Note: the PDK is modified. The flow below ran on ASAP7 with modified .lib files, in which the cells' delays, pin capacitances and power were randomly rescaled. The results are therefore not those of the original ASAP7. The other PDK files (.lef, .gds, wire RC) are unchanged.

## src/rtl/ws2812b_frame_ctrl.sv

```systemverilog
// Pixel buffer plus frame sequencer feeding a WS2812B bit driver.
// Colours are brightness-scaled on load and offered over a valid/ready handshake.
//
//   state | meaning
//   IDLE  | waiting for start with a non-zero length
//   LOAD  | read and scale the current pixel into the output register
//   OFFER | drv_valid high, holding data until the driver takes it
//   DRAIN | last pixel taken, waiting for driver to finish the reset gap
module ws2812b_frame_ctrl #(
  parameter int NUM_PIXELS = 8
) (
  input  logic        clk,
  input  logic        rst_n,
  input  logic        pix_we,
  input  logic [3:0]  pix_addr,
  input  logic [23:0] pix_data,
  input  logic [7:0]  bright,
  input  logic [4:0]  len,
  input  logic        start,
  input  logic        cont,
  output logic        busy,
  output logic        done,
  output logic [23:0] drv_data,
  output logic        drv_valid,
  output logic        drv_latch,
  input  logic        drv_ready
);
  localparam int AW = (NUM_PIXELS > 1) ? $clog2(NUM_PIXELS) : 1;
  localparam logic [4:0] NP = 5'(NUM_PIXELS);

  typedef enum logic [1:0] {IDLE, LOAD, OFFER, DRAIN} state_t;
  state_t state, state_nxt;

  logic [23:0]   pix_mem [2**AW];
  logic [1:0]    rst_sync;
  logic [AW-1:0] idx, idx_nxt;
  logic [4:0]    frame_len, frame_len_nxt;
  logic          busy_nxt, done_nxt, latch_nxt;
  logic [23:0]   data_nxt, cur_pix;
  logic          is_last, accept;

  function automatic logic [7:0] scale8(input logic [7:0] c, input logic [7:0] b);
    return 8'(({8'd0, c} * ({8'd0, b} + 16'd1)) >> 8);
  endfunction

  // Reset asserts immediately but start is only honoured once release has synchronised.
  always_ff @(posedge clk or negedge rst_n) begin
    if (!rst_n) rst_sync <= '0;
    else        rst_sync <= {rst_sync[0], 1'b1};
  end

  always_ff @(posedge clk or negedge rst_n) begin
    if (!rst_n) begin
      for (int i = 0; i < 2**AW; i++) pix_mem[i] <= '0;
    end else if (pix_we && ({1'b0, pix_addr} < NP)) begin
      pix_mem[pix_addr[AW-1:0]] <= pix_data;
    end
  end

  assign cur_pix   = pix_mem[idx];
  assign is_last   = (5'(idx) == (frame_len - 5'd1));
  assign accept    = start && (len != 5'd0) && rst_sync[1];
  assign drv_valid = (state == OFFER);

  always_comb begin
    state_nxt     = state;
    idx_nxt       = idx;
    frame_len_nxt = frame_len;
    busy_nxt      = busy;
    done_nxt      = 1'b0;
    data_nxt      = drv_data;
    latch_nxt     = drv_latch;
    case (state)
      IDLE: begin
        if (accept) begin
          frame_len_nxt = (len > NP) ? NP : len;
          idx_nxt       = '0;
          busy_nxt      = 1'b1;
          state_nxt     = LOAD;
        end
      end
      LOAD: begin
        data_nxt  = {scale8(cur_pix[23:16], bright), scale8(cur_pix[15:8], bright),
                     scale8(cur_pix[7:0], bright)};
        latch_nxt = is_last;
        state_nxt = OFFER;
      end
      OFFER: begin
        if (drv_ready) begin
          if (drv_latch) begin
            latch_nxt = 1'b0;
            state_nxt = DRAIN;
          end else begin
            idx_nxt   = idx + AW'(1);
            state_nxt = LOAD;
          end
        end
      end
      DRAIN: begin
        if (drv_ready) begin
          done_nxt = 1'b1;
          if (cont) begin
            idx_nxt   = '0;
            state_nxt = LOAD;
          end else begin
            busy_nxt  = 1'b0;
            state_nxt = IDLE;
          end
        end
      end
      default: state_nxt = IDLE;
    endcase
  end

  always_ff @(posedge clk or negedge rst_n) begin
    if (!rst_n) begin
      state     <= IDLE;
      idx       <= '0;
      frame_len <= '0;
      busy      <= 1'b0;
      done      <= 1'b0;
      drv_data  <= '0;
      drv_latch <= 1'b0;
    end else begin
      state     <= state_nxt;
      idx       <= idx_nxt;
      frame_len <= frame_len_nxt;
      busy      <= busy_nxt;
      done      <= done_nxt;
      drv_data  <= data_nxt;
      drv_latch <= latch_nxt;
    end
  end
endmodule

```

## config.mk

```make
export PLATFORM = asap7
export DESIGN_NAME = ws2812b_frame_ctrl
export DESIGN_NICKNAME = d
export VERILOG_FILES = /design/src/rtl/ws2812b_frame_ctrl.sv
export SDC_FILE = /design/constraint.sdc
export NUM_CORES = 1
export LEC_CHECK = 0
export BC_NLDM_LIB_FILES = /design/modified/asap7sc7p5t_AO_RVT_FF_nldm_211120.lib /design/modified/asap7sc7p5t_INVBUF_RVT_FF_nldm_220122.lib /design/modified/asap7sc7p5t_OA_RVT_FF_nldm_211120.lib /design/modified/asap7sc7p5t_SIMPLE_RVT_FF_nldm_211120.lib /design/modified/asap7sc7p5t_SEQ_RVT_FF_nldm_220123.lib
export BUFFER_PORTS_ARGS = -buffer_cell BUFx2_ASAP7_75t_R
export CAP_MARGIN = 40
export CELL_PAD_IN_SITES_DETAIL_PLACEMENT = 0
export CELL_PAD_IN_SITES_GLOBAL_PLACEMENT = 1
export CORE_MARGIN = 1.5
export CORE_UTILIZATION = 55
export CORNER = BC
export DETAILED_ROUTE_END_ITERATION = 10
export GPL_TIMING_DRIVEN = 0
export MAX_ROUTING_LAYER = M5
export PLACE_DENSITY = 0.87
export SLEW_MARGIN = 40
export SYNTH_ARGS = -nofsm -noshare
export SYNTH_HDL_FRONTEND = slang
export SYNTH_SLANG_ARGS = --single-unit
```

## constraint.sdc

```tcl
# times in ps, capacitances in fF
create_clock -name clk -period 1014 [get_ports clk]
set_input_delay 101.4 -clock clk [delete_from_list [all_inputs] [get_ports clk]]
set_output_delay 101.4 -clock clk [all_outputs]
set_load 5 [all_outputs]
```

## asap7_excerpts/config.mk

```make
# From asap7/config.mk (excerpt)
# The design's config.mk overrides what is set with ?=.
export DONT_USE_CELLS          = *x1p*_ASAP7* *xp*_ASAP7*
export DONT_USE_CELLS          += SDF* ICG*
export PLACE_DENSITY ?= 0.60
export MIN_ROUTING_LAYER       ?= M2
export MIN_CLK_ROUTING_LAYER   ?= M4
export MAX_ROUTING_LAYER       ?= M7
```

## asap7_excerpts/tech.lef

```lef
# From asap7/lef/asap7_tech_1x_201209.lef (excerpt)
LAYER M2
  TYPE ROUTING ;
  DIRECTION HORIZONTAL ;
  WIDTH 0.018 ;
  PITCH 0.045 0.036 ;
END M2
LAYER M3
  TYPE ROUTING ;
  DIRECTION VERTICAL ;
  PITCH 0.036 ;
  WIDTH 0.018 ;
END M3
LAYER M4
  TYPE ROUTING ;
  DIRECTION HORIZONTAL ;
  PITCH 0.048 ;
  WIDTH 0.024 ;
END M4
LAYER M5
  TYPE ROUTING ;
  DIRECTION VERTICAL ;
  PITCH 0.048 ;
  WIDTH 0.024 ;
END M5
LAYER M6
  TYPE ROUTING ;
  DIRECTION HORIZONTAL ;
  PITCH 0.064 ;
  WIDTH 0.032 ;
END M6
LAYER M7
  TYPE ROUTING ;
  DIRECTION VERTICAL ;
  PITCH 0.064 ;
  WIDTH 0.032 ;
  TYPE ROUTING ;
  DIRECTION VERTICAL ;
END M7
# From asap7/lef/asap7sc7p5t_28_R_1x_220121a.lef (excerpt)
SITE asap7sc7p5t
  CLASS CORE ;
  SIZE 0.054 BY 0.270 ;
END asap7sc7p5t
```

## asap7_excerpts/setRC.tcl

```tcl
# From asap7/setRC.tcl (excerpt)
# Resistance in kohm and capacitance in fF, per um of wire. Final timing uses extracted values instead.
set_layer_rc -layer M2 -resistance 4.62311E-02 -capacitance 1.84542E-01
set_layer_rc -layer M3 -resistance 3.63251E-02 -capacitance 1.53955E-01
set_layer_rc -layer M4 -resistance 2.03083E-02 -capacitance 1.89434E-01
set_layer_rc -layer M5 -resistance 1.93005E-02 -capacitance 1.71593E-01
set_layer_rc -layer M6 -resistance 1.18619E-02 -capacitance 1.76146E-01
set_layer_rc -layer M7 -resistance 1.25311E-02 -capacitance 1.47030E-01
set_wire_rc -signal -resistance 3.23151E-02 -capacitance 1.73323E-01
set_wire_rc -clock -resistance 5.13971E-02 -capacitance 1.44549E-01
```

## asap7_excerpts/modified/cells.lib

```liberty
/* Modified .lib (not the original ASAP7 values) */
/* An excerpt, not the whole library; the values are the modified ones that the flow read. It holds,
   for a selection of cell families, the type with the most total area after synthesis of the first
   run. It also covers part of the worst setup path after layout of the first run. Some of that
   path's arcs have their delay table, with only the index points near the path's slews and loads.
   Of an arc's conditions, only those that set its delay on the path are kept. The other tables are
   samples, cut to their first index points. All files have the units and conditions of the first.
   Everything else is left out. */
/* /design/modified/asap7sc7p5t_AO_RVT_FF_nldm_211120.lib (modified) */
library (asap7sc7p5t_AO_RVT_FF_nldm_211120) {
  delay_model : table_lookup;
  capacitive_load_unit (1,ff);
  leakage_power_unit : "1pW";
  time_unit : "1ps";
  voltage_unit : "1V";
  input_threshold_pct_fall : 50;
  input_threshold_pct_rise : 50;
  nom_voltage : 0.77;
  output_threshold_pct_fall : 50;
  output_threshold_pct_rise : 50;
  slew_lower_threshold_pct_fall : 10;
  slew_lower_threshold_pct_rise : 10;
  slew_upper_threshold_pct_fall : 90;
  slew_upper_threshold_pct_rise : 90;
  lu_table_template (delay_template_7x7_x1) {
    variable_1 : input_net_transition;
    variable_2 : total_output_net_capacitance;
  }
  cell (AO21x1_ASAP7_75t_R) {
    area : 0.08748;
    leakage_power () {
      value : 84.4756;
    }
    pin (Y) {
      direction : output;
      function : "(A1 * A2) + (B)";
      max_capacitance : 46.08;
    }
    pin (A1) {
      direction : input;
      capacitance : 0.496006;
    }
    pin (A2) {
      direction : input;
      capacitance : 0.507338;
    }
    pin (B) {
      direction : input;
      capacitance : 0.50757;
    }
  }
  cell (AO222x2_ASAP7_75t_R) {
    area : 0.17496;
    pin (Y) {
      direction : output;
      function : "(A1 * A2) + (B1 * B2) + (C1 * C2)";
      max_capacitance : 92.16;
      timing () {
        related_pin : "B2";
        timing_sense : positive_unate;
        timing_type : combinational;
        when : "(A1 * !A2 * B1 * C1 * !C2)";
        cell_fall (delay_template_7x7_x1) {
          index_1 ("5, 10");
          index_2 ("2.88, 5.76");
          values ( \
            "17.4392, 20.0264", \
            "18.0572, 20.6412" \
          );
        }
      }
    }
    pin (A1) {
      direction : input;
      capacitance : 0.489607;
    }
    pin (A2) {
      direction : input;
      capacitance : 0.4623;
    }
    pin (B1) {
      direction : input;
      capacitance : 0.486538;
    }
    pin (B2) {
      direction : input;
      capacitance : 0.449409;
    }
    pin (C1) {
      direction : input;
      capacitance : 0.52189;
    }
    pin (C2) {
      direction : input;
      capacitance : 0.487482;
    }
  }
}
/* /design/modified/asap7sc7p5t_INVBUF_RVT_FF_nldm_220122.lib (modified) */
library (asap7sc7p5t_INVBUF_RVT_FF_nldm_211120) {
  lu_table_template (delay_template_7x7_x1) {
    variable_1 : input_net_transition;
    variable_2 : total_output_net_capacitance;
  }
  cell (BUFx2_ASAP7_75t_R) {
    area : 0.0729;
    leakage_power () {
      value : 75.6714;
    }
    pin (Y) {
      direction : output;
      function : "A";
      max_capacitance : 92.16;
      timing () {
        related_pin : "A";
        timing_sense : positive_unate;
        timing_type : combinational;
        cell_fall (delay_template_7x7_x1) {
          index_1 ("5, 10, 20, 40");
          index_2 ("2.88, 5.76, 11.52");
          values ( \
            "8.89513, 11.07, 15.0269", \
            "9.82971, 11.9878, 15.9436", \
            "11.6163, 13.7759, 17.7076", \
            "14.4001, 16.6334, 20.6167" \
          );
        }
      }
    }
    pin (A) {
      direction : input;
      capacitance : 0.490486;
    }
  }
  cell (INVx1_ASAP7_75t_R) {
    area : 0.04374;
    leakage_power () {
      value : 21.8529;
    }
    pin (Y) {
      direction : output;
      function : "!A";
      max_capacitance : 46.08;
      timing () {
        related_pin : "A";
        timing_sense : negative_unate;
        timing_type : combinational;
        cell_rise (delay_template_7x7_x1) {
          index_1 ("20, 40");
          index_2 ("0.72, 1.44, 2.88");
          values ( \
            "5.29867, 7.04831, 9.80532", \
            "7.06539, 9.38558, 13.0788" \
          );
        }
      }
    }
    pin (A) {
      direction : input;
      capacitance : 0.772599;
    }
  }
}
/* /design/modified/asap7sc7p5t_OA_RVT_FF_nldm_211120.lib (modified) */
library (asap7sc7p5t_OA_RVT_FF_nldm_211120) {
  lu_table_template (delay_template_7x7_x1) {
    variable_1 : input_net_transition;
    variable_2 : total_output_net_capacitance;
  }
  cell (OA21x2_ASAP7_75t_R) {
    area : 0.10206;
    leakage_power () {
      value : 63.9322;
    }
    pin (Y) {
      direction : output;
      function : "(A1 * B) + (A2 * B)";
      max_capacitance : 92.16;
      timing () {
        related_pin : "A2";
        timing_sense : positive_unate;
        timing_type : combinational;
        cell_rise (delay_template_7x7_x1) {
          index_1 ("10, 20, 40");
          index_2 ("1.44, 2.88, 5.76");
          values ( \
            "9.12593, 10.5224, 12.9237", \
            "10.6253, 12.0182, 14.4206", \
            "12.6767, 14.1059, 16.546" \
          );
        }
      }
    }
    pin (A1) {
      direction : input;
      capacitance : 0.60599;
    }
    pin (A2) {
      direction : input;
      capacitance : 0.63552;
    }
    pin (B) {
      direction : input;
      capacitance : 0.623595;
    }
  }
}
/* /design/modified/asap7sc7p5t_SIMPLE_RVT_FF_nldm_211120.lib (modified) */
library (asap7sc7p5t_SIMPLE_RVT_FF_nldm_250407) {
  lu_table_template (delay_template_7x7) {
    variable_1 : input_net_transition;
    variable_2 : total_output_net_capacitance;
  }
  power_lut_template (power_template_7x7) {
    variable_1 : input_transition_time;
    variable_2 : total_output_net_capacitance;
  }
  cell (AND2x2_ASAP7_75t_R) {
    area : 0.08748;
    pin (Y) {
      direction : output;
      function : "(A * B)";
      max_capacitance : 92.16;
      timing () {
        related_pin : "B";
        timing_sense : positive_unate;
        timing_type : combinational;
        cell_rise (delay_template_7x7) {
          index_1 ("10, 20, 40");
          index_2 ("1.44, 2.88");
          values ( \
            "8.80407, 10.1793", \
            "10.2707, 11.6453", \
            "12.21, 13.6123" \
          );
        }
      }
    }
    pin (A) {
      direction : input;
      capacitance : 0.559872;
    }
    pin (B) {
      direction : input;
      capacitance : 0.571241;
    }
  }
  cell (AND3x1_ASAP7_75t_R) {
    area : 0.08748;
    cell_leakage_power : 65.7719;
    leakage_power () {
      value : 65.7719;
    }
    pin (Y) {
      direction : output;
      function : "(A * B * C)";
      max_capacitance : 46.08;
    }
    pin (A) {
      direction : input;
      capacitance : 0.646789;
    }
    pin (B) {
      direction : input;
      capacitance : 0.606323;
    }
    pin (C) {
      direction : input;
      capacitance : 0.638963;
    }
  }
  cell (FAx1_ASAP7_75t_R) {
    area : 0.20412;
    cell_leakage_power : 71.2607;
    leakage_power () {
      value : 71.2607;
    }
    pin (CON) {
      direction : output;
      function : "(!A * !B) + (!A * !CI) + (!B * !CI)";
      max_capacitance : 46.08;
      timing () {
        related_pin : "B";
        timing_sense : negative_unate;
        timing_type : combinational;
        when : "(A * !CI)";
        cell_fall (delay_template_7x7) {
          index_1 ("10, 20");
          index_2 ("2.88, 5.76");
          values ( \
            "21.1882, 32.1", \
            "23.9856, 34.9452" \
          );
        }
      }
      internal_power () {
        related_pin : "CI";
        rise_power (power_template_7x7) {
          index_1 ("5, 10, 20");
          index_2 ("0.72, 1.44, 2.88");
          values ( \
            "0.625814, 0.630124, 0.633298", \
            "0.616604, 0.623363, 0.6292", \
            "0.602113, 0.611971, 0.621533" \
          );
        }
      }
    }
    pin (SN) {
      direction : output;
      function : "(A * B * !CI) + (A * !B * CI) + (!A * B * CI) + (!A * !B * !CI)";
      max_capacitance : 46.08;
    }
    pin (A) {
      direction : input;
      capacitance : 1.79809;
    }
    pin (B) {
      direction : input;
      capacitance : 1.97294;
    }
    pin (CI) {
      direction : input;
      capacitance : 1.45314;
    }
  }
  cell (NAND2x1_ASAP7_75t_R) {
    area : 0.08748;
    cell_leakage_power : 56.2276;
    leakage_power () {
      value : 56.2276;
    }
    pin (Y) {
      direction : output;
      function : "(!A) + (!B)";
      max_capacitance : 46.08;
      timing () {
        related_pin : "A";
        timing_sense : negative_unate;
        timing_type : combinational;
        cell_rise (delay_template_7x7) {
          index_1 ("5, 10, 20");
          index_2 ("0.72, 1.44");
          values ( \
            "5.11826, 6.43975", \
            "6.20003, 7.52941", \
            "8.11424, 9.69599" \
          );
        }
      }
      internal_power () {
        related_pin : "B";
        rise_power (power_template_7x7) {
          index_1 ("5, 10, 20");
          index_2 ("0.72, 1.44");
          values ( \
            "0.279711, 0.305815", \
            "0.255113, 0.277761", \
            "0.246417, 0.259966" \
          );
        }
      }
    }
    pin (A) {
      direction : input;
      capacitance : 0.960292;
    }
    pin (B) {
      direction : input;
      capacitance : 0.961689;
    }
  }
  cell (NOR2x1_ASAP7_75t_R) {
    area : 0.08748;
    cell_leakage_power : 39.9094;
    leakage_power () {
      value : 39.9094;
    }
    pin (Y) {
      direction : output;
      function : "(!A * !B)";
      max_capacitance : 46.08;
      timing () {
        related_pin : "A";
        timing_sense : negative_unate;
        timing_type : combinational;
        cell_rise (delay_template_7x7) {
          index_1 ("5, 10");
          index_2 ("0.72, 1.44");
          values ( \
            "4.66781, 5.96741", \
            "5.50625, 6.84733" \
          );
        }
      }
    }
    pin (A) {
      direction : input;
      capacitance : 1.05676;
    }
    pin (B) {
      direction : input;
      capacitance : 1.07106;
    }
  }
  cell (OR3x1_ASAP7_75t_R) {
    area : 0.08748;
    cell_leakage_power : 55.3331;
    leakage_power () {
      value : 55.3331;
    }
    pin (Y) {
      direction : output;
      function : "(A) + (B) + (C)";
      max_capacitance : 46.08;
    }
    pin (A) {
      direction : input;
      capacitance : 0.764823;
    }
    pin (B) {
      direction : input;
      capacitance : 0.717429;
    }
    pin (C) {
      direction : input;
      capacitance : 0.756134;
    }
  }
  cell (OR4x1_ASAP7_75t_R) {
    area : 0.10206;
    pin (Y) {
      direction : output;
      function : "(A) + (B) + (C) + (D)";
      max_capacitance : 46.08;
      timing () {
        related_pin : "A";
        timing_sense : positive_unate;
        timing_type : combinational;
        cell_rise (delay_template_7x7) {
          index_1 ("5, 10, 20, 40");
          index_2 ("0.72, 1.44, 2.88");
          values ( \
            "9.46495, 11.4192, 15.0843", \
            "10.8173, 12.7739, 16.4497", \
            "12.6815, 14.6772, 18.3842", \
            "14.9755, 16.9705, 20.6943" \
          );
        }
      }
    }
    pin (A) {
      direction : input;
      capacitance : 0.768608;
    }
    pin (B) {
      direction : input;
      capacitance : 0.717965;
    }
    pin (C) {
      direction : input;
      capacitance : 0.716431;
    }
    pin (D) {
      direction : input;
      capacitance : 0.737618;
    }
  }
  cell (TIEHIx1_ASAP7_75t_R) {
    area : 0.04374;
    cell_leakage_power : 0.553501;
    leakage_power () {
      value : 0.553501;
    }
    pin (H) {
      direction : output;
      function : "1";
    }
  }
  cell (XNOR2x2_ASAP7_75t_R) {
    area : 0.16038;
    cell_leakage_power : 104.968;
    leakage_power () {
      value : 104.968;
    }
    pin (Y) {
      direction : output;
      function : "(A * B) + (!A * !B)";
      max_capacitance : 92.16;
      timing () {
        related_pin : "B";
        timing_sense : negative_unate;
        timing_type : combinational;
        when : "!A";
        cell_fall (delay_template_7x7) {
          index_1 ("10, 20, 40, 80");
          index_2 ("1.44, 2.88, 5.76");
          values ( \
            "24.7297, 27.2157, 31.2961", \
            "26.5636, 29.0508, 33.1404", \
            "29.1008, 31.5652, 35.6196", \
            "32.6524, 35.0982, 39.1696" \
          );
        }
      }
    }
    pin (A) {
      direction : input;
      capacitance : 0.876614;
    }
    pin (B) {
      direction : input;
      capacitance : 0.821615;
    }
  }
}
/* /design/modified/asap7sc7p5t_SEQ_RVT_FF_nldm_220123.lib (modified) */
library (asap7sc7p5t_SEQ_RVT_FF_nldm_220123) {
  lu_table_template (delay_template_7x7) {
    variable_1 : input_net_transition;
    variable_2 : total_output_net_capacitance;
  }
  power_lut_template (passive_power_template_7x1) {
    variable_1 : input_transition_time;
  }
  cell (DFFASRHQNx1_ASAP7_75t_R) {
    area : 0.37908;
    leakage_power () {
      value : 144.91;
    }
    pin (QN) {
      direction : output;
      function : "IQN";
      max_capacitance : 46.08;
      timing () {
        related_pin : "CLK";
        timing_sense : non_unate;
        timing_type : rising_edge;
        cell_rise (delay_template_7x7) {
          index_1 ("5, 10, 20");
          index_2 ("0.72, 1.44, 2.88");
          values ( \
            "21.4275, 23.476, 26.8571", \
            "22.3062, 24.3606, 27.7434", \
            "23.8767, 25.9313, 29.3138" \
          );
        }
      }
    }
    pin (CLK) {
      direction : input;
      capacitance : 0.553467;
      internal_power () {
        when : "(!D * !RESETN * !SETN * !QN)";
        rise_power (passive_power_template_7x1) {
          index_1 ("5, 10");
          values ( \
            "0.377985, 0.372516" \
          );
        }
      }
    }
    pin (D) {
      direction : input;
      capacitance : 0.685772;
    }
    pin (RESETN) {
      direction : input;
      capacitance : 0.8832;
    }
    pin (SETN) {
      direction : input;
      capacitance : 1.28091;
    }
    ff (IQN,IQNN) {
      clear : "!SETN";
      clocked_on : "CLK";
      next_state : "!D";
      preset : "!RESETN";
    }
  }
}
```

(results with the modified .lib)
======== Use of the excerpt's cells after synthesis of the first run ========
cells by type
  library cell                   count  total area (um2)
  DFFASRHQNx1                    230    87.188
  FAx1                           92     18.779
  NAND2x1                        210    18.371
  AO21x1                         187    16.359
  NOR2x1                         173    15.134
  OA21x2                         122    12.451
  INVx1                          284    12.422
  XNOR2x2                        77     12.349
  AND3x1                         113    9.885
  AND2x2                         100    8.748
  BUFx2                          102    7.436
  OR3x1                          64     5.599
  OR4x1                          11     1.123
  AO222x2                        1      0.175
  TIEHIx1                        1      0.044
  types not in the excerpt (33)  323    41.261
  all cells                      2090   267.324

======== Slew, load and delay along the final worst setup path of the first run ========
Loads are pin plus wire capacitance. Wire resistance can move a delay away from a plain table lookup.
launch
  path type ............................... in2reg
  input arrival ........................... 101.4 ps
arc by arc
  library cell    pins     edge in and out  wire delay to the input (ps)  input transition (ps)  load (fF)  arc delay (ps)
  BUFx2           A->Y     rise->rise       0.0                           0.2                    10.45      11.7
  AND4x1          B->Y     rise->rise       4.0                           24.4                   2.55       16.7
  AND2x2          B->Y     rise->rise       0.3                           12.0                   1.73       9.3
  AND3x1          C->Y     rise->rise       0.1                           5.2                    5.34       16.8
  XNOR2x2         B->Y     rise->fall       0.5                           20.5                   2.79       28.8
  BUFx2           A->Y     fall->fall       0.2                           11.7                   10.36      14.0
  AND2x2          B->Y     fall->fall       2.1                           19.2                   2.02       10.6
  FAx1            A->CON   fall->rise       0.2                           5.0                    1.36       16.3
  FAx1            CON->SN  rise->fall       0.0                           28.6                   0.86       12.1
  INVx1           A->Y     fall->rise       0.1                           20.2                   1.86       7.8
  FAx1            A->CON   rise->fall       0.1                           10.0                   1.47       14.5
  FAx1            CON->SN  fall->rise       0.0                           22.2                   0.91       13.3
  [3 not listed]  n/a      n/a              n/a                           n/a                    n/a        n/a
  INVx1           A->Y     fall->rise       0.3                           34.4                   2.01       10.0
  FAx1            B->CON   rise->fall       0.1                           12.7                   4.27       27.1
  FAx1            CON->SN  fall->rise       0.0                           45.9                   2.94       27.9
  XNOR2x2         B->Y     rise->fall       0.3                           59.9                   2.61       32.8
  OR2x2           A->Y     fall->fall       0.3                           12.1                   2.58       18.9
  OR3x1           B->Y     fall->fall       0.3                           10.5                   0.64       18.9
  AO222x2         B2->Y    fall->fall       0.1                           8.3                    3.94       18.5
  AOI221x1        A1->Y    fall->rise       0.9                           10.3                   0.97       6.4
  OR4x1           A->Y     rise->rise       0.1                           12.0                   2.17       14.9
  MAJx2           C->Y     rise->rise       0.2                           14.9                   2.18       19.2
  XOR2x1          B->Y     rise->rise       0.2                           11.3                   1.94       17.4
  OA21x2          A2->Y    rise->rise       0.6                           16.9                   0.91       9.6
at the end point
  arrival ................................. 566.1 ps
  required time ........................... 1040.2 ps
  path slack .............................. 474.0 ps

(results with the modified .lib)
==> parameters.txt, run 1 <==
Parameter                              Value

Synth
  Yosys warning total ... 1
  Total of flip-flops plus latches after synthesis ... 230
  Post-Syn Instances ... 2,090
  Library cell with the largest summed area after synthesis ... DFFASRHQNx1_ASAP7_75t_R
  Sequential fraction of the synthesis area ... roughly a third
  Synth top area cells ... DFFASRHQNx1_ASAP7_75t_R, FAx1_ASAP7_75t_R, NAND2x1_ASAP7_75t_R
  Top_reg_cell synth ... DFFASRHQNx1_ASAP7_75t_R
  Unique cell type count in the Yosys netlist ... 48
  Post-Syn Area ... 267.3 um2
  Ys async rst share ... 100.0%
  Mean instance size in the synthesized netlist ... roughly 0.13 um2
  Share of Yosys cell area claimed by the top area cell type ... 32.62%

Route
  Drt wl/cell ... 2.594 um
  Number of nets still failing antenna checks after routing ... 0
  Detailed Route WL ... ~6700 um
  DRT Pass-1 Iters ... 5
  Routed vias ... 19,729
  1st-iter DRT viols ... 455
  Average vias per placed instance ... 7.656
  DRC errors left ... 0

Worst setup path
  Arrival @ worst endpoint ... 566 ps
  Worst Setup SP ... bright[2]
  Worst Reg-to-Reg Cells ... 25
  Kind of end point of the critical path ... register
  FF-to-FF Start ... idx[0]$_DFFE_PN0P_
  Startpoint type of the worst setup path ... input pin
  Critical path peak fanout ... 10
  Category of the most critical setup path ... in -> reg
  Critical Path Sink ... drv_data[14]$_DFFE_PN0P_
  Reg2reg setup slack ... 483 ps
  Endpoint of the lowest-slack register-to-register path ... drv_data[14]$_DFFE_PN0P_
  Req. time, crit path ... approximately 1000 ps

Clocking
  Clock latency at the later pin of the worst-skew pair ... 40 ps
  Clk pin slew, worst setup/hold paths ... about 7.1 ps
  Total number of clock tree sinks ... 230
  Number of post-CTS setup repair buffers ... 0
  Cts repair resizes ... 0
  Number of levels in the clock H-tree ... 1
  Clock tree from TritonCTS ... built
  Number of hold buffers added after CTS ... 0
  Max Buffers Root-to-Sink ... 3
  Cell at the root of the clock tree ... BUFx8_ASAP7_75t_R
  CTS buffer count ... 16

Finish
  Area delta synth->final ... 9.910%
  # diodes ... 0
  Fillers ... about 2,700
  Fin nets ... 2,544
  Leading cell types in the layout, fill and taps excluded ... INVx1_ASAP7_75t_R, TIEHIx1_ASAP7_75t_R, DFFASRHQNx1_ASAP7_75t_R
  Fraction of final layout cells with drive strength greater than 1 ... 29.11%
  Most common library cell in the layout ignoring fill and taps ... INVx1_ASAP7_75t_R

Place
  Count of buffers from port buffering ... 64
  Total half-perimeter wirelength after legalization and detailed placement ... 5109 um
  Routability congestion estimate ... between 0.6 and 0.7

Global routing
  All-layer global routing usage ... 16.64%
  Remaining Overflow, GRT ... 0
  Wire length of the first global-routing pass ... 10,010 um
  Largest net degree at the start of global routing ... 83
  Number of global-route vias before repair ... between 15,000 and 20,000

STA
  Worst max-slew margin expressed relative to the limit ... a little over a third
  Worst hold slack after final layout ... 18.73 ps
  Setup skew after layout ... ~7 ps
  Shortest clock period the worst path allows after layout ... ~540 ps
  Setup repair after global routing missed its margin ... false
  Setup_tns ... 0 ps
  Hold Fails Final Rpt ... 0
  Final setup vio count ... 0
  Slew Viols, Final ... 0
  Actual slew at the worst max-slew pin ... 202.7 ps
  Highest attainable clock frequency ... 1.852 GHz
  Final period util ... a little over half

Floorplanning
  Die outline width ... approximately 25 um
  Boundary pin count ... 75
  Floorplan die height ... approximately 25 um
  Core Footprint ... 481.8 um2
  Site Rows ... 81
  Die Area ... about 630 um2
  Initial core utilization ... 55.48%

Worst hold path
  Class of the most critical hold timing path ... reg -> reg

Run
  Max cap viols ... 0

Outcome
  Run status ... finished clean
-- final cells by class --
type | count | area (um2) | area share [%]
Tie cell | 231 | 10.10 | 3.439
Clock inverter | 10 | 1.050 | 0.3573
Multi-Input combinational cell | 1457 | 158.1 | 53.80
Buffer | 117 | 9.535 | 3.245
Sequential cell | 230 | 87.19 | 29.67
Timing Repair Buffer | 67 | 5.672 | 1.930
Tap cell | 162 | 4.724 | 1.608
Inverter | 285 | 12.50 | 4.253
Clock buffer | 18 | 4.986 | 1.697
-- Yosys cell counts, types with 4 or more instances --
master	instances
BUFx2_ASAP7_75t_R	102
FAx1_ASAP7_75t_R	92
OAI22x1_ASAP7_75t_R	7
BUFx6f_ASAP7_75t_R	6
XOR2x2_ASAP7_75t_R	20
AO22x1_ASAP7_75t_R	4
NOR3x1_ASAP7_75t_R	6
AND4x1_ASAP7_75t_R	12
INVx1_ASAP7_75t_R	284
OR3x2_ASAP7_75t_R	7
AOI21x1_ASAP7_75t_R	24
AO211x2_ASAP7_75t_R	4
DFFASRHQNx1_ASAP7_75t_R	230
OA211x2_ASAP7_75t_R	94
XNOR2x1_ASAP7_75t_R	11
BUFx3_ASAP7_75t_R	4
NAND2x1_ASAP7_75t_R	210
AND2x2_ASAP7_75t_R	100
AND3x1_ASAP7_75t_R	113
AO32x1_ASAP7_75t_R	13
OR2x2_ASAP7_75t_R	27
AO221x1_ASAP7_75t_R	4
OR3x1_ASAP7_75t_R	64
OR4x1_ASAP7_75t_R	11
MAJx2_ASAP7_75t_R	23
AO21x1_ASAP7_75t_R	187
AND5x1_ASAP7_75t_R	5
NOR2x1_ASAP7_75t_R	173
AOI22x1_ASAP7_75t_R	6
OA21x2_ASAP7_75t_R	122
XNOR2x2_ASAP7_75t_R	77
AO33x2_ASAP7_75t_R	4
OAI21x1_ASAP7_75t_R	16
-- worst min path at each step --
| stage | slack (ps) | to | depth (start not counted) | startpoint |
|---|---|---|---|---|
| after floorplan | 18 | rst_sync[1]$_DFF_PN0_ | 1 | rst_sync[0]$_DFF_PN0_ |
| after global placement | 18 | rst_sync[1]$_DFF_PN0_ | 1 | rst_sync[0]$_DFF_PN0_ |
| after detailed placement | 18 | rst_sync[1]$_DFF_PN0_ | 1 | rst_sync[0]$_DFF_PN0_ |
| after CTS | 18 | rst_sync[1]$_DFF_PN0_ | 1 | rst_sync[0]$_DFF_PN0_ |
| after global routing | 19 | rst_sync[1]$_DFF_PN0_ | 1 | rst_sync[0]$_DFF_PN0_ |
| final | 19 | rst_sync[1]$_DFF_PN0_ | 1 | rst_sync[0]$_DFF_PN0_ |
-- logic make-up (layout without fill, tap and decap cells) --
kind of cell	count (synthesis)	after routing	share of synthesized area, %
buffers and inverters	402	497	8.241
other	1	231	0.01636
adders and majority gates	115	115	8.154
DFF	230	230	32.62
and+or+nand+nor	733	733	24.45
AOI/OAI and AO/OA	499	499	19.86
xor gates and xnor gates	110	110	6.670
-- registers in the layout, indices dropped and copies added (netlist names) --
signal / count
state: 2
drv_latch: 1
busy: 1
done: 1
rst_sync: 2
frame_len: 4
drv_data: 24
idx: 3
pix_mem: 192
-- worst max-delay path: stages --
cell and delay [ps]:
BUFx2_ASAP7_75t_R 12, AND4x1_ASAP7_75t_R 17, AND2x2_ASAP7_75t_R 9, AND3x1_ASAP7_75t_R 17, XNOR2x2_ASAP7_75t_R 29, BUFx2_ASAP7_75t_R 14, AND2x2_ASAP7_75t_R 11, FAx1_ASAP7_75t_R 28
INVx1_ASAP7_75t_R 8, FAx1_ASAP7_75t_R 28, INVx1_ASAP7_75t_R 7, FAx1_ASAP7_75t_R 53, INVx1_ASAP7_75t_R 10, FAx1_ASAP7_75t_R 55, XNOR2x2_ASAP7_75t_R 33, OR2x2_ASAP7_75t_R 19
OR3x1_ASAP7_75t_R 19, AO222x2_ASAP7_75t_R 18, AOI221x1_ASAP7_75t_R 6, OR4x1_ASAP7_75t_R 15, MAJx2_ASAP7_75t_R 19, XOR2x1_ASAP7_75t_R 17, OA21x2_ASAP7_75t_R 10
-- per-layer routing --
metal	global-route usage [%]	routed length (um)	vias up
M4	2.774	842	126
M2	29.63	2239	11093
M3	27.45	3423	1472
M7	-	0	-
M1	-	-	7038
M5	2.198	179	0
M6	-	0	0
-- stage by stage --
| stage | std cells | util (%) | worst slack (ps) | area (um2) |
|---|---|---|---|---|
| after floorplan | 2320 | - | 499.0 | 277.4 |
| after global placement | 2546 | 59.52 | 453.3 | 286.8 |
| after global routing | 2577 | 60.98 | 466.8 | 293.8 |
| final | 2577 | 60.98 | 474.0 | 293.8 |
| after detailed placement | 2549 | 59.73 | 447.8 | 287.8 |
| after CTS | 2577 | 60.98 | 483.7 | 293.8 |
Power of run 1 is left out: the tool's default activity adds up to more than one toggle a clock period on the data nets, which glitch-free logic cannot reach.
==> inputs of run 2 (changes only) <==
--- a/config.mk
+++ b/config.mk
@@ -5,18 +5,19 @@
 export SDC_FILE = /design/constraint.sdc
 export NUM_CORES = 1
 export LEC_CHECK = 0
+export ABC_AREA = 1
 export BC_NLDM_LIB_FILES = /design/modified/asap7sc7p5t_AO_RVT_FF_nldm_211120.lib /design/modified/asap7sc7p5t_INVBUF_RVT_FF_nldm_220122.lib /design/modified/asap7sc7p5t_OA_RVT_FF_nldm_211120.lib /design/modified/asap7sc7p5t_SIMPLE_RVT_FF_nldm_211120.lib /design/modified/asap7sc7p5t_SEQ_RVT_FF_nldm_220123.lib
 export BUFFER_PORTS_ARGS = -buffer_cell BUFx2_ASAP7_75t_R
 export CAP_MARGIN = 40
 export CELL_PAD_IN_SITES_DETAIL_PLACEMENT = 0
 export CELL_PAD_IN_SITES_GLOBAL_PLACEMENT = 1
 export CORE_MARGIN = 1.5
-export CORE_UTILIZATION = 55
+export CORE_UTILIZATION = 46
 export CORNER = BC
 export DETAILED_ROUTE_END_ITERATION = 10
 export GPL_TIMING_DRIVEN = 0
 export MAX_ROUTING_LAYER = M5
-export PLACE_DENSITY = 0.87
+export PLACE_DENSITY = 0.78
 export SLEW_MARGIN = 40
 export SYNTH_ARGS = -nofsm -noshare
 export SYNTH_HDL_FRONTEND = slang
==> constraint.sdc (replaced) <==
# times in ps, capacitances in fF
create_clock -name clk -period 440 [get_ports clk]
set_input_delay 44 -clock clk [delete_from_list [all_inputs] [get_ports clk]]
set_output_delay 44 -clock clk [all_outputs]
set_load 5 [all_outputs]
(results with the modified .lib)
==> run 2 against run 1 <==
Against the previous run:
- clock skew shrank 2.6 ps
- via count grew 5.7%
- design area increased by 4.8%
- flip-flop and latch count did not move
- first-iteration DRC count decreased by 8.4%
- die area increased by 22%
- sequential share of layout area fell by 1.4 points
==> parameters.txt, run 2 <==
Parameter                              Value

Worst setup path
  Category of the most critical setup path ... reg -> reg
  Kind of end point of the critical path ... register
  Req. time, crit path ... between 400 and 500 ps
  Worst Setup SP ... idx[0]$_DFFE_PN0P_
  FF-to-FF Start ... idx[0]$_DFFE_PN0P_
  Arrival @ worst endpoint ... around 440 ps
  Maximum cell stage delay along the critical path ... roughly 46 ps
  Slowest cell on the critical path ... FAx1_ASAP7_75t_R
  Critical path peak fanout ... 10
  Endpoint of the lowest-slack register-to-register path ... drv_data[6]$_DFFE_PN0P_
  Worst Reg-to-Reg Cells ... 25
  Reg2reg setup slack ... between 20 and 30 ps
  Startpoint type of the worst setup path ... register

Route
  Detailed Route WL ... 7103 um
  M3 Wirelength ... 3687 um
  DRT Pass-1 Iters ... 6
  Length of routed M4 wiring ... 732 um
  Wire length on M2 ... 2550 um
  Routed vias ... 20,856
  Top Layer Used ... M5
  Drt wl/cell ... 2.525 um
  DRC errors left ... 0
  Number of nets still failing antenna checks after routing ... 0
  Average vias per placed instance ... ~7.4
  1st-iter DRT viols ... 417

Synth
  Dominant cell by count in the synthesized netlist ... INVx1_ASAP7_75t_R
  Yosys warning total ... 1
  Library cell with the largest summed area after synthesis ... DFFASRHQNx1_ASAP7_75t_R
  Unique cell type count in the Yosys netlist ... 42
  Sequential fraction of the synthesis area ... 31.13%
  Ys async rst share ... 100.0%
  Post-Syn Instances ... between 2,000 and 2,500
  Synth top area cells ... DFFASRHQNx1_ASAP7_75t_R, AO21x1_ASAP7_75t_R, NOR2x1_ASAP7_75t_R
  Mean instance size in the synthesized netlist ... 0.1218 um2
  Ranking of synthesized cells by instance count ... INVx1_ASAP7_75t_R, AO21x1_ASAP7_75t_R, NOR2x1_ASAP7_75t_R, DFFASRHQNx1_ASAP7_75t_R, NAND2x1_ASAP7_75t_R
  Top_reg_cell synth ... DFFASRHQNx1_ASAP7_75t_R
  Total of flip-flops plus latches after synthesis ... 230
  Post-Syn Area ... approximately 280 um2
  Share of Yosys cell area claimed by the top area cell type ... 31.13%

Floorplanning
  Floorplan die height ... 27.67 um
  Die outline width ... approximately 28 um
  Site Rows ... 90
  Die Area ... about 770 um2
  Core Footprint ... ~600 um2
  Boundary pin count ... 75
  Initial core utilization ... 46.81%

Finish
  Largest reg by FF count ... pix_mem
  Fin nets ... 2,763
  Fillers ... 3,342
  Leading cell types in the layout, fill and taps excluded ... INVx1_ASAP7_75t_R, AO21x1_ASAP7_75t_R, NOR2x1_ASAP7_75t_R
  Flip-flop count of the largest register, all copies and words added ... 192
  Area delta synth->final ... 9.923%
  Fraction of final layout cells with drive strength greater than 1 ... between 10% and 20%
  # diodes ... 0
  Biggest registers after layout ... pix_mem x192, drv_data x24, frame_len x4
  Most common library cell in the layout ignoring fill and taps ... INVx1_ASAP7_75t_R
  Number of cells in the finished layout apart from fillers ... 2,813
  Area of all placed cells without fillers ... about 300 um2

Clocking
  Max Buffers Root-to-Sink ... 3
  Clk pin slew, worst setup/hold paths ... approximately 8.5 ps
  Clock tree from TritonCTS ... built
  Total number of clock tree sinks ... 230
  Cts repair resizes ... 0
  Number of levels in the clock H-tree ... 1
  Clock latency at the later pin of the worst-skew pair ... 38 ps
  Cell at the root of the clock tree ... BUFx8_ASAP7_75t_R
  Number of post-CTS setup repair buffers ... 0
  Number of hold buffers added after CTS ... 0
  CTS buffer count ... 17

STA
  Setup repair after global routing missed its margin ... false
  Final setup margin ... 29.66 ps
  Setup_tns ... 0 ps
  Worst max-slew margin expressed relative to the limit ... around a third
  Shortest clock period the worst path allows after layout ... a little over 400 ps
  Slew Viols, Final ... 0
  Final setup vio count ... 0
  Final period util ... 93.26%
  Actual slew at the worst max-slew pin ... 217.2 ps
  Highest attainable clock frequency ... 2.437 GHz
  Setup skew after layout ... 4.373 ps
  Hold Fails Final Rpt ... 0

Place
  Routability congestion estimate ... 0.6614
  Placement-stage cell area ... 301.7 um2
  Count of buffers from port buffering ... 73
  Post-Place Cells ... 2,785
  Post-placement setup slack ... ~38 ps
  Total half-perimeter wirelength after legalization and detailed placement ... 5472 um

Global routing
  Largest net degree at the start of global routing ... 81
  Remaining Overflow, GRT ... 0
  Wire length of the first global-routing pass ... 10,770 um
  All-layer global routing usage ... 14.52%
  Number of global-route vias before repair ... 18,864

Worst hold path
  Class of the most critical hold timing path ... in -> async

Outcome
  Run status ... finished clean

Run
  Max cap viols ... 0
## run 2: routing by layer
layer	vias up	GRT usage, %
M5	0	1.324
M6	0	-
M1	7504	-
M7	-	-
M3	1287	24.51
M4	99	1.669
M2	11966	26.34
## run 2: cell type report
cell class	instances	area (um2)	area share, %
multi-input cells	1586	167.5	54.41
flip-flops and latches	230	87.19	28.32
inverters	373	16.49	5.356
tie cells	231	10.10	3.282
plain buffers	109	8.850	2.875
repair buffers	76	6.328	2.055
clock buffers	24	5.803	1.885
well taps	180	5.249	1.705
clock inverters	4	0.3499	0.1137
## run 2: stage by stage
step | hold WS, ps | utilization (%)
final | 9.349 | 51.45
after global routing | 7.814 | 51.45
after CTS | 3.315 | 51.45
after detailed placement | 17.72 | 50.42
after global placement | 17.67 | 50.25
after floorplan | 17.59 | -
## run 2: cell families after synthesis
| group | share of synthesized area (%) |
|---|---|
| buffers and inverters | 9.048 |
| other | 0.01562 |
| DFF | 31.13 |
| xor gates and xnor gates | 3.379 |
| and+or+nand+nor | 24.25 |
| AOI/OAI and AO/OA | 25.33 |
| adders and majority gates | 6.846 |
## run 2: worst max path at each step
stage                                     endpoint  slack (ps)  cells after the start
after floorplan           drv_data[22]$_DFFE_PN0P_          75                     24
after global placement     drv_data[3]$_DFFE_PN0P_          40                     22
after detailed placement   drv_data[6]$_DFFE_PN0P_          38                     25
after CTS                  drv_data[6]$_DFFE_PN0P_          37                     25
after global routing       drv_data[6]$_DFFE_PN0P_          16                     25
final                      drv_data[6]$_DFFE_PN0P_          30                     25
## run 2: worst max-delay path, delay by kind of cell (launching register included)
family / cells / cell delay (ps)
fa+ha+maj: 3 / 120
buf+inv: 9 / 83
xor+xnor: 2 / 57
simple gates: 5 / 46
compound gates: 6 / 40
flops: 1 / 34
Power of run 2 is left out for the same reason.
==> inputs of run 3 (changes only) <==
--- a/config.mk
+++ b/config.mk
@@ -5,7 +5,6 @@
 export SDC_FILE = /design/constraint.sdc
 export NUM_CORES = 1
 export LEC_CHECK = 0
-export ABC_AREA = 1
 export BC_NLDM_LIB_FILES = /design/modified/asap7sc7p5t_AO_RVT_FF_nldm_211120.lib /design/modified/asap7sc7p5t_INVBUF_RVT_FF_nldm_220122.lib /design/modified/asap7sc7p5t_OA_RVT_FF_nldm_211120.lib /design/modified/asap7sc7p5t_SIMPLE_RVT_FF_nldm_211120.lib /design/modified/asap7sc7p5t_SEQ_RVT_FF_nldm_220123.lib
 export BUFFER_PORTS_ARGS = -buffer_cell BUFx2_ASAP7_75t_R
 export CAP_MARGIN = 40
(results with the modified .lib)
==> run 3 against run 2 <==
Against the previous run:
- non-clock buffer count up 42
- worst hold slack better by 0.79 ps
- maximum frequency down 5.1%
- clock skew up 0.50 ps
==> parameters.txt, run 3 (synthesized netlist as in run 1, its figures left out) <==
Parameter                              Value

Clocking
  Total number of clock tree sinks ... 230
  Cell at the root of the clock tree ... BUFx8_ASAP7_75t_R
  CTS buffer count ... 17
  Clk pin slew, worst setup/hold paths ... roughly 7 ps
  Clock latency at the later pin of the worst-skew pair ... 39 ps
  Max Buffers Root-to-Sink ... 3
  Clock tree from TritonCTS ... built
  Number of levels in the clock H-tree ... 1

STA
  Setup repair after global routing missed its margin ... true
  Final period util ... 98.26%
  Shortest clock period the worst path allows after layout ... 432.4 ps
  Setup skew after layout ... 4.875 ps
  Slew Viols, Final ... 0
  Highest attainable clock frequency ... between 2 and 2.5 GHz
  Final setup vio count ... 0
  Setup_tns ... 0 ps
  Actual slew at the worst max-slew pin ... 192.7 ps
  Worst max-slew margin expressed relative to the limit ... 39.79%
  Hold Fails Final Rpt ... 0

Floorplanning
  Boundary pin count ... 75
  Initial core utilization ... 46.72%
  Site Rows ... 88
  Core Footprint ... 572.2 um2
  Floorplan die height ... 27.11 um
  Die Area ... 734.7 um2
  Die outline width ... 27.11 um

Route
  Number of nets still failing antenna checks after routing ... 0
  DRC errors left ... 0
  Average vias per placed instance ... 7.572
  1st-iter DRT viols ... roughly 460
  M3 Wirelength ... approximately 3500 um
  DRT Pass-1 Iters ... 4
  Drt wl/cell ... 2.619 um
  Wire length on M2 ... 2515 um
  Length of routed M4 wiring ... 696 um
  Detailed Route WL ... 6896 um
  Routed vias ... 19,936

Finish
  Largest reg by FF count ... pix_mem
  Area of all placed cells without fillers ... 300.7 um2
  Most common library cell in the layout ignoring fill and taps ... INVx1_ASAP7_75t_R
  # diodes ... 0
  Leading cell types in the layout, fill and taps excluded ... INVx1_ASAP7_75t_R, TIEHIx1_ASAP7_75t_R, DFFASRHQNx1_ASAP7_75t_R
  Fin nets ... around 2,600
  Biggest registers after layout ... pix_mem x192, drv_data x24, frame_len x4
  Fraction of final layout cells with drive strength greater than 1 ... 31.09%
  End-of-flow core utilization ... between 50% and 60%
  Flip-flop count of the largest register, all copies and words added ... roughly 190
  Area delta synth->final ... 12.49%

Global routing
  All-layer global routing usage ... 14.62%
  Largest net degree at the start of global routing ... 85
  Number of global-route vias before repair ... 18,004
  Wire length of the first global-routing pass ... approximately 10,000 um
  Remaining Overflow, GRT ... 0

Worst setup path
  Category of the most critical setup path ... reg -> reg
  Kind of end point of the critical path ... register
  Startpoint type of the worst setup path ... register
  Worst Reg-to-Reg Cells ... 26
  Critical path peak fanout ... 8
  Arrival @ worst endpoint ... 461 ps
  Req. time, crit path ... 468 ps

Outcome
  Run status ... finished clean

Place
  Placement-stage cell area ... just under 300 um2
  Routability congestion estimate ... 0.6718
  Count of buffers from port buffering ... 64
  Total half-perimeter wirelength after legalization and detailed placement ... 5269 um

Worst hold path
  Class of the most critical hold timing path ... in -> async

Run
  Max cap viols ... 0
[run 3: cell types whose count changed in the layout (fill, tap and decap cells not counted), sizes merged, moves of 26 or more]
cell   previous run  this run
AO21            344       187
NOR2            310       173
AOI21           145        24
OA21             20       122
OA211             0        94
OAI21           108        16
INV             377       293
XNOR2            10        88
OR3               0        71
AND2            169       100
AND3             65       113
BUF             209       246
NAND2           184       212
XOR2             48        22
[run 3: metal layers]
metal	part of all wire (%)	global-route usage, %	up-vias
M1	-	-	7122
M2	36	26.33	11423
M3	51	24.20	1273
M4	10	2.160	118
M5	2.1	1.633	0
M6	0	-	0
M7	0	-	-
[run 3: final cells by class]
| type | count | area [um2] |
|---|---|---|
| plain buffers | 111 | 10.98 |
| tie cells | 231 | 10.10 |
| inverters | 285 | 12.58 |
| flip-flops and latches | 230 | 87.19 |
| clock buffers | 19 | 5.249 |
| repair buffers | 116 | 10.13 |
| well taps | 176 | 5.132 |
| fillers | 3100 | 271.5 |
| clock inverters | 8 | 0.6124 |
| multi-input cells | 1457 | 158.7 |
[run 3: final timing paths]
| check | startpoint | end | slack, ps |
|---|---|---|---|
| max in group asynchronous | rst_n | pix_mem[16]$_DFFE_PN0P_ | 284 |
| min in group clk | pix_data[22] | pix_mem[22]$_DFFE_PN0P_ | 16 |
| hold reg to reg | rst_sync[0]$_DFF_PN0_ | rst_sync[1]$_DFF_PN0_ | 18 |
| setup reg to reg | idx[0]$_DFFE_PN0P_ | drv_data[14]$_DFFE_PN0P_ | 8 |
| setup / recovery | idx[0]$_DFFE_PN0P_ | drv_data[14]$_DFFE_PN0P_ | 8 |
| hold / removal | rst_n | drv_data[5]$_DFFE_PN0P_ | 10 |
[run 3: repair_timing]
action                     CTS  global route
setup buffers               33            16
setup endpoints to repair   16            10
pin swaps                   28            27
resized for setup           11            38
hold buffers                 0             0
[run 3: critical path, stage by stage, from the launching register on]
cell and delay [ps]:
DFFASRHQNx1_ASAP7_75t_R 27, BUFx6f_ASAP7_75t_R 9, BUFx12f_ASAP7_75t_R 7, BUFx12f_ASAP7_75t_R 6, BUFx12f_ASAP7_75t_R 7, NAND2x1_ASAP7_75t_R 4, OA211x2_ASAP7_75t_R 13, OR3x2_ASAP7_75t_R 27
BUFx3_ASAP7_75t_R 10, AND3x4_ASAP7_75t_R 11, FAx1_ASAP7_75t_R 28, INVx1_ASAP7_75t_R 9, FAx1_ASAP7_75t_R 27, INVx1_ASAP7_75t_R 7, FAx1_ASAP7_75t_R 31, INVx1_ASAP7_75t_R 8
FAx1_ASAP7_75t_R 28, BUFx3_ASAP7_75t_R 9, XNOR2x2_ASAP7_75t_R 23, OR2x2_ASAP7_75t_R 19, OR3x1_ASAP7_75t_R 19, AO222x2_ASAP7_75t_R 17, AOI221x1_ASAP7_75t_R 6, OR4x1_ASAP7_75t_R 14
MAJx2_ASAP7_75t_R 20, XOR2x1_ASAP7_75t_R 14, OA21x2_ASAP7_75t_R 9
[run 3: stage by stage]
| stage | std cells | hold WS [ps] | worst slack (ps) |
|---|---|---|---|
| final | 2633 | 10.14 | 7.641 |
| after global routing | 2633 | 8.700 | -4.972 |
| after CTS | 2618 | 7.456 | 0.1330 |
| after detailed placement | 2563 | 17.92 | -59.21 |
| after global placement | 2560 | 17.80 | -57.07 |
| after floorplan | 2320 | 17.59 | -6.943 |
Power of run 3 is left out for the same reason.
